`src/rtl/nanop_pkg.sv`:
```
// nanop_pkg -- definitions shared by the nanoprocessor controller, ALU and
// RAM test programs.
//   OP_*     : 4-bit opcodes carried in I[3:0]; I[7:4] must be zero for a
//              valid opcode.
//   state_t  : controller FSM states.
//   exec_t   : bundle of strobes that depend on the decoded instruction
//              during EXEC.
package nanop_pkg;

   localparam logic [3:0] OP_NOP = 4'h0;
   localparam logic [3:0] OP_XOR = 4'h1;
   localparam logic [3:0] OP_AND = 4'h2;
   localparam logic [3:0] OP_OR  = 4'h3;
   localparam logic [3:0] OP_ADD = 4'h4;
   localparam logic [3:0] OP_ADC = 4'h5;
   localparam logic [3:0] OP_SUB = 4'h6;
   localparam logic [3:0] OP_SBC = 4'h7;
   localparam logic [3:0] OP_ROL = 4'h8;
   localparam logic [3:0] OP_ROR = 4'h9;
   localparam logic [3:0] OP_LDA = 4'hA;
   localparam logic [3:0] OP_STA = 4'hB;
   localparam logic [3:0] OP_OUT = 4'hC;
   localparam logic [3:0] OP_JMP = 4'hD;
   localparam logic [3:0] OP_JNC = 4'hE;
   localparam logic [3:0] OP_JNZ = 4'hF;

   typedef enum logic [1:0] {
      ST_F_INSTR = 2'd0,
      ST_F_ADDR  = 2'd1,
      ST_EXEC    = 2'd2
   } state_t;

   typedef struct packed {
      logic load_pc;
      logic load_acc;
      logic sel_acc;
      logic load_flags;
      logic load_out;
      logic write;
   } exec_t;

endpackage

```
`src/rtl/nanop_decode.sv`:
```
// nanop_decode -- purely combinational instruction decoder for the EXEC state.
//   i_instr : instruction register contents (opcode in [3:0], [7:4] must be 0)
//   i_c     : registered carry flag
//   i_z     : registered zero flag
//   o_strb  : EXEC-state strobes (jump, accumulator, flags, output, write)
module nanop_decode
   import nanop_pkg::*;
(
   input  logic [7:0] i_instr,
   input  logic       i_c,
   input  logic       i_z,
   output exec_t      o_strb
);

   always_comb begin
      o_strb = '0;
      // Any nonzero upper nibble makes the instruction a NOP.
      if (i_instr[7:4] == 4'h0) begin
         case (i_instr[3:0])
            OP_XOR, OP_AND, OP_OR, OP_ADD, OP_ADC,
            OP_SUB, OP_SBC, OP_ROL, OP_ROR: begin
               o_strb.load_acc   = 1'b1;
               o_strb.load_flags = 1'b1;
            end
            OP_LDA: begin
               o_strb.load_acc = 1'b1;
               o_strb.sel_acc  = 1'b1;
            end
            OP_STA: o_strb.write    = 1'b1;
            OP_OUT: o_strb.load_out = 1'b1;
            OP_JMP: o_strb.load_pc  = 1'b1;
            OP_JNC: o_strb.load_pc  = ~i_c;
            OP_JNZ: o_strb.load_pc  = ~i_z;
            default: ;
         endcase
      end
   end

endmodule

```
`src/rtl/nanop_ctrl.sv`:
```
// nanop_ctrl -- nanoprocessor control unit. Every instruction is two bytes
// (opcode, operand address) and runs in three cycles:
// F_INSTR -> F_ADDR -> EXEC.
//   clk        : clock, rising edge
//   reset_n    : synchronous active-low reset; also blanks all outputs
//   I          : instruction register
//   C, Z       : registered carry / zero flags
//   Load_I     : load IR from DIN          Load_Addr : load address reg
//   Sel_Addr   : 0=PC, 1=address reg       Inc_PC    : PC + 1
//   Load_PC    : jump (PC <= address reg)  Load_Acc  : load accumulator
//   Sel_Acc    : 1=DIN, 0=ALU              Load_Flags: load C/Z
//   Load_Out   : output reg <= acc         WRITE     : mem[ADDR] <= acc
module nanop_ctrl
   import nanop_pkg::*;
(
   input  logic       clk,
   input  logic       reset_n,
   input  logic [7:0] I,
   input  logic       C,
   input  logic       Z,
   output logic       Load_I,
   output logic       Load_Addr,
   output logic       Sel_Addr,
   output logic       Inc_PC,
   output logic       Load_PC,
   output logic       Load_Acc,
   output logic       Sel_Acc,
   output logic       Load_Flags,
   output logic       Load_Out,
   output logic       WRITE
);

   state_t r_state;
   exec_t  w_exec;

   nanop_decode u_decode (
      .i_instr (I),
      .i_c     (C),
      .i_z     (Z),
      .o_strb  (w_exec)
   );

   always_ff @(posedge clk) begin
      if (!reset_n) begin
         r_state <= ST_F_INSTR;
      end else begin
         case (r_state)
            ST_F_INSTR: r_state <= ST_F_ADDR;
            ST_F_ADDR:  r_state <= ST_EXEC;
            default:    r_state <= ST_F_INSTR;
         endcase
      end
   end

   // Outputs are gated by reset_n so that a reset landing in EXEC cannot
   // produce a write or a PC change in that same cycle.
   always_comb begin
      Load_I     = 1'b0;
      Load_Addr  = 1'b0;
      Sel_Addr   = 1'b0;
      Inc_PC     = 1'b0;
      Load_PC    = 1'b0;
      Load_Acc   = 1'b0;
      Sel_Acc    = 1'b0;
      Load_Flags = 1'b0;
      Load_Out   = 1'b0;
      WRITE      = 1'b0;
      if (reset_n) begin
         case (r_state)
            ST_F_INSTR: begin
               Load_I = 1'b1;
               Inc_PC = 1'b1;
            end
            ST_F_ADDR: begin
               Load_Addr = 1'b1;
               Inc_PC    = 1'b1;
            end
            ST_EXEC: begin
               Sel_Addr   = 1'b1;
               Load_PC    = w_exec.load_pc;
               Load_Acc   = w_exec.load_acc;
               Sel_Acc    = w_exec.sel_acc;
               Load_Flags = w_exec.load_flags;
               Load_Out   = w_exec.load_out;
               WRITE      = w_exec.write;
            end
            default: ;
         endcase
      end
   end

endmodule

```
`config.mk`:
```
export PLATFORM = ihp-sg13g2
export DESIGN_NAME = nanop_ctrl
export DESIGN_NICKNAME = d
export VERILOG_FILES = /design/src/rtl/nanop_pkg.sv /design/src/rtl/nanop_decode.sv /design/src/rtl/nanop_ctrl.sv
export SDC_FILE = /design/constraint.sdc
export NUM_CORES = 1
export LEC_CHECK = 0
export BUFFER_PORTS_ARGS = -buffer_cell sg13g2_buf_2
export CAP_MARGIN = 20
export CORE_AREA = 35 35 98 101
export CTS_CLUSTER_DIAMETER = 120
export DETAILED_ROUTE_END_ITERATION = 8
export DIE_AREA = 0 0 133 136
export SLEW_MARGIN = 20
export SYNTH_ARGS = -nofsm -noshare
export SYNTH_HDL_FRONTEND = slang
export SYNTH_HIERARCHICAL = 1
export SYNTH_SLANG_ARGS = --single-unit
```
`constraint.sdc`:
```
create_clock -name clk -period 0.8 [get_ports clk]
set_input_delay 0 -clock clk [delete_from_list [all_inputs] [get_ports clk]]
set_output_delay 0 -clock clk [all_outputs]
set_load 0.03 [all_outputs]
```
# Yosys cells after proc, flatten, opt, wreduce, memory -nomap -nowiden
# Index checks and enable logic that the tools add are counted.
[classes]
eq_ne = 17
mux = 28
reduce_logical = 5
bitwise_logic = 2
[op_table]
columns = ["cell", "n"]
rows = [
  ["== test 4 bit, second input constant", 8],
  ["two-way mux 1 bit", 25],
  ["== test 4 x 3 -> 1 bit, second input constant", 4],
  ["OR reduction 10 bit", 1],
  ["OR reduction 9 bit", 1],
  ["== test 4 x 2 -> 1 bit, second input constant", 2],
  ["two-way mux 6 bit", 1],
  ["== test 4 x 1 -> 1 bit, second input constant", 1],
  ["logical NOT 4 bit", 1],
  ["case mux 2 bit (2 select lines)", 1],
  ["case mux 1 bit (3 select lines)", 1],
  ["== test 2 x 1 -> 1 bit, second input constant", 1],
  ["== test 2 bit, second input constant", 1],
  ["logical NOT 2 bit", 1],
  ["inverter 1 bit", 2],
  ["OR reduction 2 bit", 1],
]
[totals]
output_inout_bits = 10
wordCells = 53
regBits = 2
input_bits = 12

# Logic depth before layout (Yosys ltp)
# Gate-level depths: netlist (run 1).
[depth]
word_depth = 6
ltp_mapped = 5
mapped_depth_nobuf = 5

# Cells and area by module
# Netlist (run 1), hierarchy kept.
[modules_own_cells]
columns = ["module", "area_per_inst_um2", "instances", "cells_per_inst", "seq_area_each_um2"]
rows = [
  ["nanop_ctrl", 284.9, 1, 23, 98.0],
  ["nanop_decode", 185.1, 1, 20, 0.0],
]

# Worst setup path before layout (run 1)
# OpenSTA, ideal clock, no wires.
[synth_timing]
path_kind = "register to output"
start = "reg r_state[1]"
end = "out Load_I"
arrival_time_ns = 0.615
path_slack_ns = 0.185
required_time_ns = 0.800
path_buffers = 0
stages_incl_launch_ff = 3
path_cell_list = "dfrbpq_1 -> nor2b_2 -> nor2b_1"
[synth_via]
elab_chain_len = 3
[synth_rtl]
columns = ["element", "line", "source"]
rows = [
  ["start, declared", "nanop_ctrl.sv:33", "state_t r_state;"],
  ["start signal, assigned", "nanop_ctrl.sv:45", "r_state <= ST_F_INSTR;"],
  ["start signal, assigned", "nanop_ctrl.sv:48", "ST_F_INSTR: r_state <= ST_F_ADDR;"],
  ["start signal, assigned", "nanop_ctrl.sv:49", "ST_F_ADDR: r_state <= ST_EXEC;"],
  ["logical NOT 2 bit", "nanop_ctrl.sv:69", "case (r_state)"],
  ["two-way mux 1 bit", "nanop_ctrl.sv:69", ""],
  ["two-way mux 1 bit", "nanop_ctrl.sv:68", "if (reset_n) begin"],
  ["end, declared", "nanop_ctrl.sv:21", "output logic Load_I,"],
]
# No other way between the ends.

==> results of run 1 <==
## cell usage in the layout (no fill, tap or decap), drive strengths merged
cell type,n
a21oi,1
or2,1
buf,27
nand2,2
nand2b,1
nand3b,1
dfrbpq,2
o21ai,2
nor3,4
nor2,7
nor2b,5
and2,2
nand3,1
inv,9
nor4,2
tiehi,2
or4,1
## area by class of cell
class                   count  area, um2
repair buffers             24        225
fillers                   301       3090
flip-flops and latches      2       98.0
multi-input cells          30        301
inverters                   9       49.0
tie cells                   2       14.5
clock buffers               3       27.2
## through the flow
stage / worst slack, ns / hold WS, ns / utilization
2_1_floorplan: 0.185 / 0.111 / -
3_3_place_gp: 0.0584 / 0.259 / 0.176
3_5_place_dp: 0.0494 / 0.269 / 0.176
4_1_cts: 0.0278 / 0.134 / 0.183
5_1_grt: 0.0101 / 0.134 / 0.188
6_report: 0.0711 / 0.134 / 0.188
## path summary, 6_finish.rpt
path         depth (start not counted)         end
min reg2reg                          1  r_state[0]
min                                  3  r_state[0]
max                                  7    Load_Out
max reg2reg                          2  r_state[0]
## cell usage after synthesis, types with 2 or more instances
cell | count | share of area
nor2_2 | 6 | 0.14
o21ai_1 | 2 | 0.039
nor4_1 | 2 | 0.046
and2_1 | 2 | 0.039
nor3_1 | 3 | 0.058
inv_1 | 9 | 0.10
nand2_1 | 2 | 0.031
dfrbpq_1 | 2 | 0.21
nor2b_1 | 4 | 0.077
## critical path: cells and delay by family
family / cells / cell delay, ns
buffers and inverters: 3 / 0.23
AND/OR/NAND/NOR: 4 / 0.50
## kinds of logic after synthesis
logic type / Yosys count / share of synthesized area
AND/OR/NAND/NOR: 27 / 0.583
AO/OA/AOI/OAI: 3 / 0.0579
flip-flops: 2 / 0.208
other: 1 / 0.0154
buffers and inverters: 10 / 0.135
## per-layer routing
| layer | track usage | share of wire | up-vias |
|---|---|---|---|
| Metal3 | 0.0219 | 0.48 | 4 |
| Metal5 | 0 | 0 | - |
| Metal1 | - | - | 187 |
| Metal2 | 0.0332 | 0.51 | 127 |
| Metal4 | 0 | 0.0077 | 0 |
## what timing repair did
| action | in CTS | in global routing |
|---|---|---|
| resized for setup | 0 | 2 |
| endpoints found under the setup margin | 0 | 6 |
| hold buffers | 0 | 0 |
| setup buffers | 0 | 1 |
## power by group through the flow
stage	Sequential (mW)	Clock, mW	Combinational [mW]
2_1_floorplan	0.148	0	0.0428
3_3_place_gp	0.149	0	0.0809
3_5_place_dp	0.149	0	0.0828
4_1_cts	0.148	0.110	0.0832
5_1_grt	0.149	0.117	0.0907
6_report	0.148	0.107	0.0823
==> flow_summary_export.csv, run 1 <==
group,metric,value,unit
run_status,status,"finished clean",
route,routedWlPerCell,24.3,um
sta,min_period,0.729,ns
route,antenna_left,0,
floorplan,die-height,136,um
route,remaining_drc_errors,0,
yosys,syn_area,470,um2
cts,clk_latency,0.13,ns
power,p_leak,191,nW
sta,finalHoldViolCount,0,
place,io_buffers,21,
final_layout,finish.instance_area,715,um2
min_path,hold_class,"input pin to register",
final_layout,antenna-diode-count,0,
route,vias,318,
route,routed_wl,1700,um
yosys,synthDistinctLibCells,20,
final_layout,largest_reg_flops,2,
floorplan,start_util,0.124,
cts,path_clk_slew,0.02,ns
route,drt-metal2-wl,867,um
place,dpl.hpwl,1500,um
final_layout,final_layout_size_suffix_gt1_frac,0.471,
place,placed_cells,66,
yosys,syn-mean-instance-area,10.9,um2
global_route,grt_pass1_wl,2420,um
route,dr_wl_metal3,817,um
sta,setup_violations,0,
place,post_dp_cell_area,670,um2
power,clock_power_share,0.318,
cts,cts_tree,"built",
setup_path,crit_path_cell_trace,"buf_2 > or4_1 > or2_1 > nor3_2 > inv_1 > nor2_2 > buf_2",
cts,h-tree-depth,1,
setup_path,cp_max_fo,4,
power,p_comb_frac,0.243,
final_layout,finalNetCount,84,
sta,drv_fanout,0,
global_route,grt_overflow_total,0,
flow_run,maxCapViolCount,0,
global_route,grt_pass1_vias,338,
sta,setup-tns-final,0,ns
sta,drv_slew,0,
setup_path,worstPathRequired,0.80,ns
place,place.gp.congestion,0.513,
floorplan,coreArea,3800,um2
sta,finalCritPeriodShare,0.911,
setup_path,critPathLaunchType,"input pin",
setup_path,cp_data_arrival_time,0.73,ns
power,intPower,256,uW
cts,cts-root-buf,"buf_2",
sta,finalClockSkew,0.000625,ns
yosys,synth-seq-cells,2,
setup_path,worst_path_max_delay_cell,"or4_1",
sta,max_clock_freq,1.37,GHz
min_path,hp-start,"reset_n",
setup_path,rrSetupSlack,0.30,ns
route,first_pass_iters,4,
setup_path,cpPeakStageDelay,0.24,ns
cts,cts.sink_count,2,
route,wl_metal4,13,um
floorplan,dieArea,18100,um2
power,p_seq_frac,0.439,
cts,cts_made_buffers,3,
floorplan,taps,0,
route,drt-vias-per-instance,4.54,
floorplan,fp-row-count,16,
floorplan,die_w,133,um
route,drt_iter0_markers,27,
final_layout,top_register,"r_state",
final_layout,top_regs,"r_state: 2 flops",
power,p_switching,82.0,uW
power,total_power,338,uW
power,vdd_drop_max,1.08,mV
setup_path,critPathLaunch,"I[5]",
sta,relSlewSlack,0.928,
sta,tightest_slew,0.181,ns
yosys,yosysWarnings,4,
sta,rsz0062_at_grt,"false",
global_route,antenna_found_initial,0,
final_layout,areaGrowthSynthToFinish,52.1,%
final_layout,finalNonFillerCells,70,
yosys,synth_ff_type,"dfrbpq_1",
setup_path,critPathKind,"input pin to primary output",
yosys,postSynthCellCount,43,
setup_path,end_kind,"primary output",
global_route,grt_max_degree,9,
setup_path,regToRegStartpoint,"r_state[1]",
global_route,grt.total_usage,0.0134,
power,p_sw_frac,0.243,
yosys,seq_area_frac_synth,0.208,
cts,clock_path_buffers,2,
setup_path,cp_common_cell,"buf_2",
power,power_density,473,nW/um2
floorplan,io_pins,22,
(Power assumes the default switching activity.)
==> run 2: changes to the inputs <==
--- a/config.mk
+++ b/config.mk
@@ -5,12 +5,12 @@
 export SDC_FILE = /design/constraint.sdc
 export NUM_CORES = 1
 export LEC_CHECK = 0
-export BUFFER_PORTS_ARGS = -buffer_cell sg13g2_buf_2
 export CAP_MARGIN = 20
 export CORE_AREA = 35 35 98 101
 export CTS_CLUSTER_DIAMETER = 120
 export DETAILED_ROUTE_END_ITERATION = 8
 export DIE_AREA = 0 0 133 136
+export DONT_BUFFER_PORTS = 1
 export SLEW_MARGIN = 20
 export SYNTH_ARGS = -nofsm -noshare
 export SYNTH_HDL_FRONTEND = slang
==> run 2 against run 1 <==
Effect of this change: count of clock-buffer cells in the layout did not move; flip-flop and latch count did not move; non-clock buffer count fell by 14; first-iteration DRC count rose by 30%; hold slack got worse by 0.073 ns; highest routed layer unchanged.
==> flow_summary_export.csv, run 2 (synthesized netlist as in run 1, its figures left out) <==
group,metric,value,unit
cts,path_clk_slew,0.02,ns
setup_path,crit_family,"buffers and inverters",
setup_path,rrSetupSlack,0.30,ns
final_layout,top_register,"r_state",
power,vdd_drop_max,0.702,mV
route,drt_iter0_markers,35,
floorplan,io_pins,22,
sta,setup-tns-final,0,ns
route,drt-metal2-wl,836,um
route,routed_wl,1710,um
floorplan,start_util,0.124,
sta,drv_fanout,0,
final_layout,antenna-diode-count,0,
floorplan,dieArea,18100,um2
floorplan,fp-row-count,16,
route,dr_wl_metal3,870,um
global_route,grt.total_usage,0.0136,
final_layout,finalNonFillerCells,56,
cts,cts.sink_count,2,
power,p_leak,197,nW
global_route,grt_pass1_wl,2430,um
floorplan,coreArea,3800,um2
sta,tightest_slew,0.192,ns
final_layout,final_layout_size_suffix_gt1_frac,0.357,
sta,rsz0062_at_grt,"false",
global_route,antenna_found_initial,0,
route,wl_metal4,2,um
final_layout,finish.instance_area,671,um2
sta,relSlewSlack,0.923,
final_layout,finalNetCount,70,
place,place.gp.congestion,0.513,
sta,setup_violations,0,
place,post_dp_cell_area,639,um2
route,remaining_drc_errors,0,
route,vias,296,
final_layout,final_common_cell,"inv_1",
route,drt-vias-per-instance,5.29,
place,dp_slack,0.104,ns
setup_path,cp_max_fo,7,
setup_path,cp_data_arrival_time,0.72,ns
final_layout,top_regs,"r_state: 2 flops",
sta,timing.final.ws_setup,0.0781,ns
floorplan,taps,0,
setup_path,cpPeakStageDelay,0.19,ns
power,total_power,311,uW
setup_path,worst_path_max_delay_cell,"dfrbpq_1",
min_path,hold_class,"input pin to register",
setup_path,worstPathRequired,0.80,ns
sta,finalClockSkew,0.000496,ns
setup_path,critPathBufInv,2,
cts,clock_path_buffers,2,
sta,drv_slew,0,
run_status,status,"finished clean",
route,first_pass_iters,4,
global_route,grt_overflow_total,0,
route,routedWlPerCell,30.5,um
sta,finalCritPeriodShare,0.902,
setup_path,end_kind,"primary output",
place,dpl.hpwl,1530,um
sta,max_clock_freq,1.39,GHz
cts,cts_tree,"built",
sta,finalHoldViolCount,0,
final_layout,largest_reg_flops,2,
setup_path,critPathLaunchType,"register",
global_route,grt_pass1_vias,312,
cts,h-tree-depth,1,
final_layout,areaGrowthSynthToFinish,42.9,%
route,antenna_left,0,
flow_run,maxCapViolCount,0,
setup_path,crit_path_cell_trace,"nand3b_1 > buf_4 > nor2_2 > buf_8",
cts,cts_made_buffers,3,
sta,min_period,0.722,ns
global_route,grt_max_degree,9,
setup_path,critPathKind,"register to primary output",
final_layout,final_cell_mix,"inv_1 (9), nor2_2 (6), buf_8 (6), buf_2 (5), nor2b_1 (4)",
floorplan,die-height,136,um
place,io_buffers,0,
floorplan,die_w,133,um
cts,cts-root-buf,"buf_2",
place,placed_cells,53,
cts,clk_latency,0.13,ns
power,power_density,464,nW/um2
## run 2: final cells by class
type                            count  area (um2)
Fill cell                         292        3130
Multi-Input combinational cell     30         301
Timing Repair Buffer               10         181
Tie cell                            2        14.5
Sequential cell                     2        98.0
Inverter                            9        49.0
Clock buffer                        3        27.2
## run 2: stage by stage
stage,hold slack [ns],util
after floorplan,0.111,-
after global placement,0.188,0.168
after detailed placement,0.194,0.168
after CTS,0.0636,0.175
after global routing,0.0631,0.177
final,0.0606,0.177
## run 2: path summary, 6_finish.rpt
| kind | from | end | cells after the start |
|---|---|---|---|
| worst max-delay path | r_state[0] | Load_Flags | 4 |
| worst min-delay path | reset_n | r_state[0] | 2 |
| worst max register to register | r_state[1] | r_state[0] | 2 |
| worst min register to register | r_state[0] | r_state[0] | 1 |
## run 2: worst register-to-register path: stages (launching register included)
cell      delay (ns)
dfrbpq_1        0.18
nor2b_2         0.09
nor2b_1         0.11
## run 2: routing by layer
layer / global-route usage / share of wire
Metal2: 0.0314 / 0.49
Metal3: 0.0236 / 0.51
Metal4: 0 / 0.0012
Metal5: 0 / 0
## run 2: report_power, final
group	internal, mW	switching, mW
clock network	0.0727	0.0363
logic	0.0228	0.0313
registers	0.144	0.00385
total	0.240	0.0714
## run 2: what timing repair did
action / 4_1_cts / 5_1_grt
setup buffers: 0 / 0
hold buffers: 0 / 0
endpoints found under the setup margin: 0 / 5
resized for setup: 0 / 1
==> run 3: changes to the inputs <==
--- a/config.mk
+++ b/config.mk
@@ -5,14 +5,17 @@
 export SDC_FILE = /design/constraint.sdc
 export NUM_CORES = 1
 export LEC_CHECK = 0
+export ABC_AREA = 1
 export CAP_MARGIN = 20
+export CELL_PAD_IN_SITES_DETAIL_PLACEMENT = 1
+export CELL_PAD_IN_SITES_GLOBAL_PLACEMENT = 1
 export CORE_AREA = 35 35 98 101
 export CTS_CLUSTER_DIAMETER = 120
 export DETAILED_ROUTE_END_ITERATION = 8
 export DIE_AREA = 0 0 133 136
 export DONT_BUFFER_PORTS = 1
+export PLACE_DENSITY_LB_ADDON = 0.1
 export SLEW_MARGIN = 20
 export SYNTH_ARGS = -nofsm -noshare
 export SYNTH_HDL_FRONTEND = slang
-export SYNTH_HIERARCHICAL = 1
 export SYNTH_SLANG_ARGS = --single-unit
==> run 3 against run 2 <==
Effect of this change: the run now ends with setup timing unresolved; via count decreased by 19%; sequential share of layout area increased by 3.2 points; wire length decreased by 4.2%; non-clock buffer count decreased by 1; sequential power about the same; clock skew about the same; combinational power increased by 12%; utilization decreased by 2.9 points; critical path type unchanged; critical endpoint is now Sel_Acc; largest power group unchanged.
==> flow_summary_export.csv, run 3 <==
group,metric,value,unit
yosys,synth_area_leaders,"dfrbpq_1 (24%), nand2_1 (14%), inv_1 (12%)",
route,antenna_left,0,
global_route,grt_pass1_vias,273,
sta,max_clock_freq,1.21,GHz
setup_path,reg2reg_to,"r_state[0]",
sta,drv_fanout,0,
setup_path,rrSetupSlack,0.27,ns
global_route,grt.total_usage,0.0126,
min_path,hold_end,"r_state[0]",
final_layout,top_register,"r_state",
run_status,violations,"setup timing",
route,vias,241,
floorplan,coreArea,3800,um2
route,routedWlPerCell,30.3,um
power,clock_power_share,0.334,
final_layout,areaGrowthSynthToFinish,37.9,%
setup_path,crit_path_cell_trace,"inv_4 > nand3_1 > nor2_2 > nand2b_1 > buf_2 > inv_4",
yosys,synth.most_common_cell,"inv_1",
yosys,postSynthCellCount,41,
sta,min_period,0.827,ns
floorplan,die_w,133,um
final_layout,top_regs,"r_state: 2 flops",
floorplan,fp-row-count,16,
yosys,yosysWarnings,1,
route,drt-vias-per-instance,4.46,
floorplan,io_pins,22,
place,dpl.hpwl,1500,um
setup_path,cp_common_cell,"inv_4",
cts,clk_latency,0.13,ns
final_layout,finish.instance_area,561,um2
route,highest_layer,"Metal3",
yosys,seq_area_frac_synth,0.241,
power,p_leak,198,nW
flow_run,maxCapViolCount,0,
sta,rsz0062_at_grt,"true",
min_path,hold_class,"input pin to register",
final_layout,antenna-diode-count,0,
yosys,syn_area,406,um2
power,p_comb_frac,0.192,
cts,cts_made_buffers,3,
sta,finalHoldViolCount,0,
power,vdd_drop_max,3.50,mV
sta,tightest_slew,0.302,ns
cts,path_clk_slew,0.02,ns
setup_path,worstPathRequired,0.80,ns
cts,cts.sink_count,2,
route,dr_wl_metal3,684,um
setup_path,regToRegStartpoint,"r_state[1]",
power,power_density,561,nW/um2
cts,h-tree-depth,1,
setup_path,worst_path_max_delay_cell,"dfrbpq_2",
global_route,grt_pass1_wl,2190,um
floorplan,dieArea,18100,um2
sta,finalClockSkew,0.000933,ns
min_path,min_path_cells,2,
run_status,status,"finished with violations",
min_path,hp-start,"reset_n",
setup_path,cp_max_fo,4,
floorplan,taps,0,
place,placed_cells,47,
route,remaining_drc_errors,0,
final_layout,finalNonFillerCells,54,
power,p_sw_frac,0.229,
sta,timing.final.ws_setup,-0.0265,ns
power,p_switching,72.2,uW
cts,cts-root-buf,"buf_2",
final_layout,largest_reg_flops,2,
cts,clock_path_buffers,2,
setup_path,cp_data_arrival_time,0.83,ns
place,place.gp.congestion,0.492,
setup_path,critPathLaunchType,"register",
global_route,antenna_found_initial,0,
yosys,syn-mean-instance-area,9.91,um2
floorplan,die-height,136,um
sta,relSlewSlack,0.879,
global_route,grt_max_degree,6,
sta,drv_slew,0,
route,drt_iter0_markers,13,
cts,cts_tree,"built",
sta,finalCritPeriodShare,1.03,
setup_path,reg2reg_depth,2,
final_layout,finalNetCount,68,
cts,postCtsHoldBufs,0,
setup_path,critPathKind,"register to primary output",
floorplan,start_util,0.107,
yosys,synth-seq-cells,2,
route,drt-metal2-wl,953,um
setup_path,end_kind,"primary output",
place,post_dp_cell_area,483,um2
power,p_seq_frac,0.474,
route,wl_metal4,0,um
sta,setup_violations,4,
yosys,synth_area_leader_cell,"dfrbpq_1",
setup_path,cpPeakStageDelay,0.19,ns
global_route,grt_overflow_total,0,
yosys,netlist_top_cells_count,"inv_1 (9), nand2_1 (8), nor2_1 (5)",
yosys,synthDistinctLibCells,14,
sta,hold_ws,0.0309,ns
power,intPower,242,uW
route,routed_wl,1640,um
yosys,synth_ff_type,"dfrbpq_1",
yosys,synth_top_area_frac,0.241,
place,io_buffers,0,
route,first_pass_iters,2,
power,total_power,315,uW
final_layout,final_layout_size_suffix_gt1_frac,0.278,
final_layout,final_cell_mix,"inv_1 (7), nand2_1 (7), buf_1 (6), nor2_1 (5)",
[run 3: per-stage QoR]
stage	setup WS, ns	util	setup TNS (ns)
floorplan	0.0960	-	0
CTS	-0.0637	0.144	-0.323
finish	-0.0265	0.147	-0.0731
global placement	0.0187	0.127	0
global route	-0.148	0.147	-0.742
detailed placement	0.0213	0.127	0
[run 3: power by group through the flow]
stage               Clock (mW)  Combinational (mW)  Sequential [mW]
detailed placement           0              0.0557            0.149
global placement             0              0.0555            0.149
CTS                      0.108              0.0621            0.149
finish                   0.105              0.0604            0.149
floorplan                    0              0.0411            0.150
global route             0.115              0.0684            0.150
[run 3: kinds of logic after synthesis]
family,Yosys count,synth area share
AND/OR/NAND/NOR,26,0.549
flip-flops,2,0.241
AO/OA/AOI/OAI,2,0.0446
other,1,0.0179
buffers and inverters,10,0.147
[run 3: worst max-delay path by stage]
| stage | slack, ns | cells after the start | to | from |
|---|---|---|---|---|
| after floorplan | 0.1 | 4 | Load_Out | r_state[1] |
| after global placement | 0.02 | 6 | Load_PC | r_state[0] |
| after detailed placement | 0.02 | 6 | Load_PC | r_state[0] |
| after CTS | -0.06 | 6 | Load_PC | r_state[0] |
| after global routing | -0.15 | 6 | Sel_Acc | r_state[0] |
| final | -0.03 | 6 | Sel_Acc | r_state[0] |
[run 3: critical path, delay by kind of cell (launching register included)]
kind	cells	cell delay (ns)
AND/OR/NAND/NOR	3	0.34
buffers and inverters	3	0.16
flip-flops	1	0.19
[run 3: layout make-up]
cell class	instances	area [um2]
Tie cell	2	14.5
Clock buffer	3	27.2
Timing Repair Buffer	9	99.8
Fill cell	317	3240
Inverter	10	67.1
Multi-Input combinational cell	28	252
Sequential cell	2	99.8
[run 3: timing repair]
action / in CTS / in global routing
setup endpoints to repair: 6 / 6
pin swaps: 2 / 2
gates resized for setup: 6 / 2
setup buffers: 3 / 1
hold endpoints to repair: 0 / 0
[run 3: metal layers]
layer,GRT usage,vias to the layer above
Metal1,-,148
Metal2,0.0317,93
Metal3,0.0199,0
Metal4,0,0
Metal5,0,-
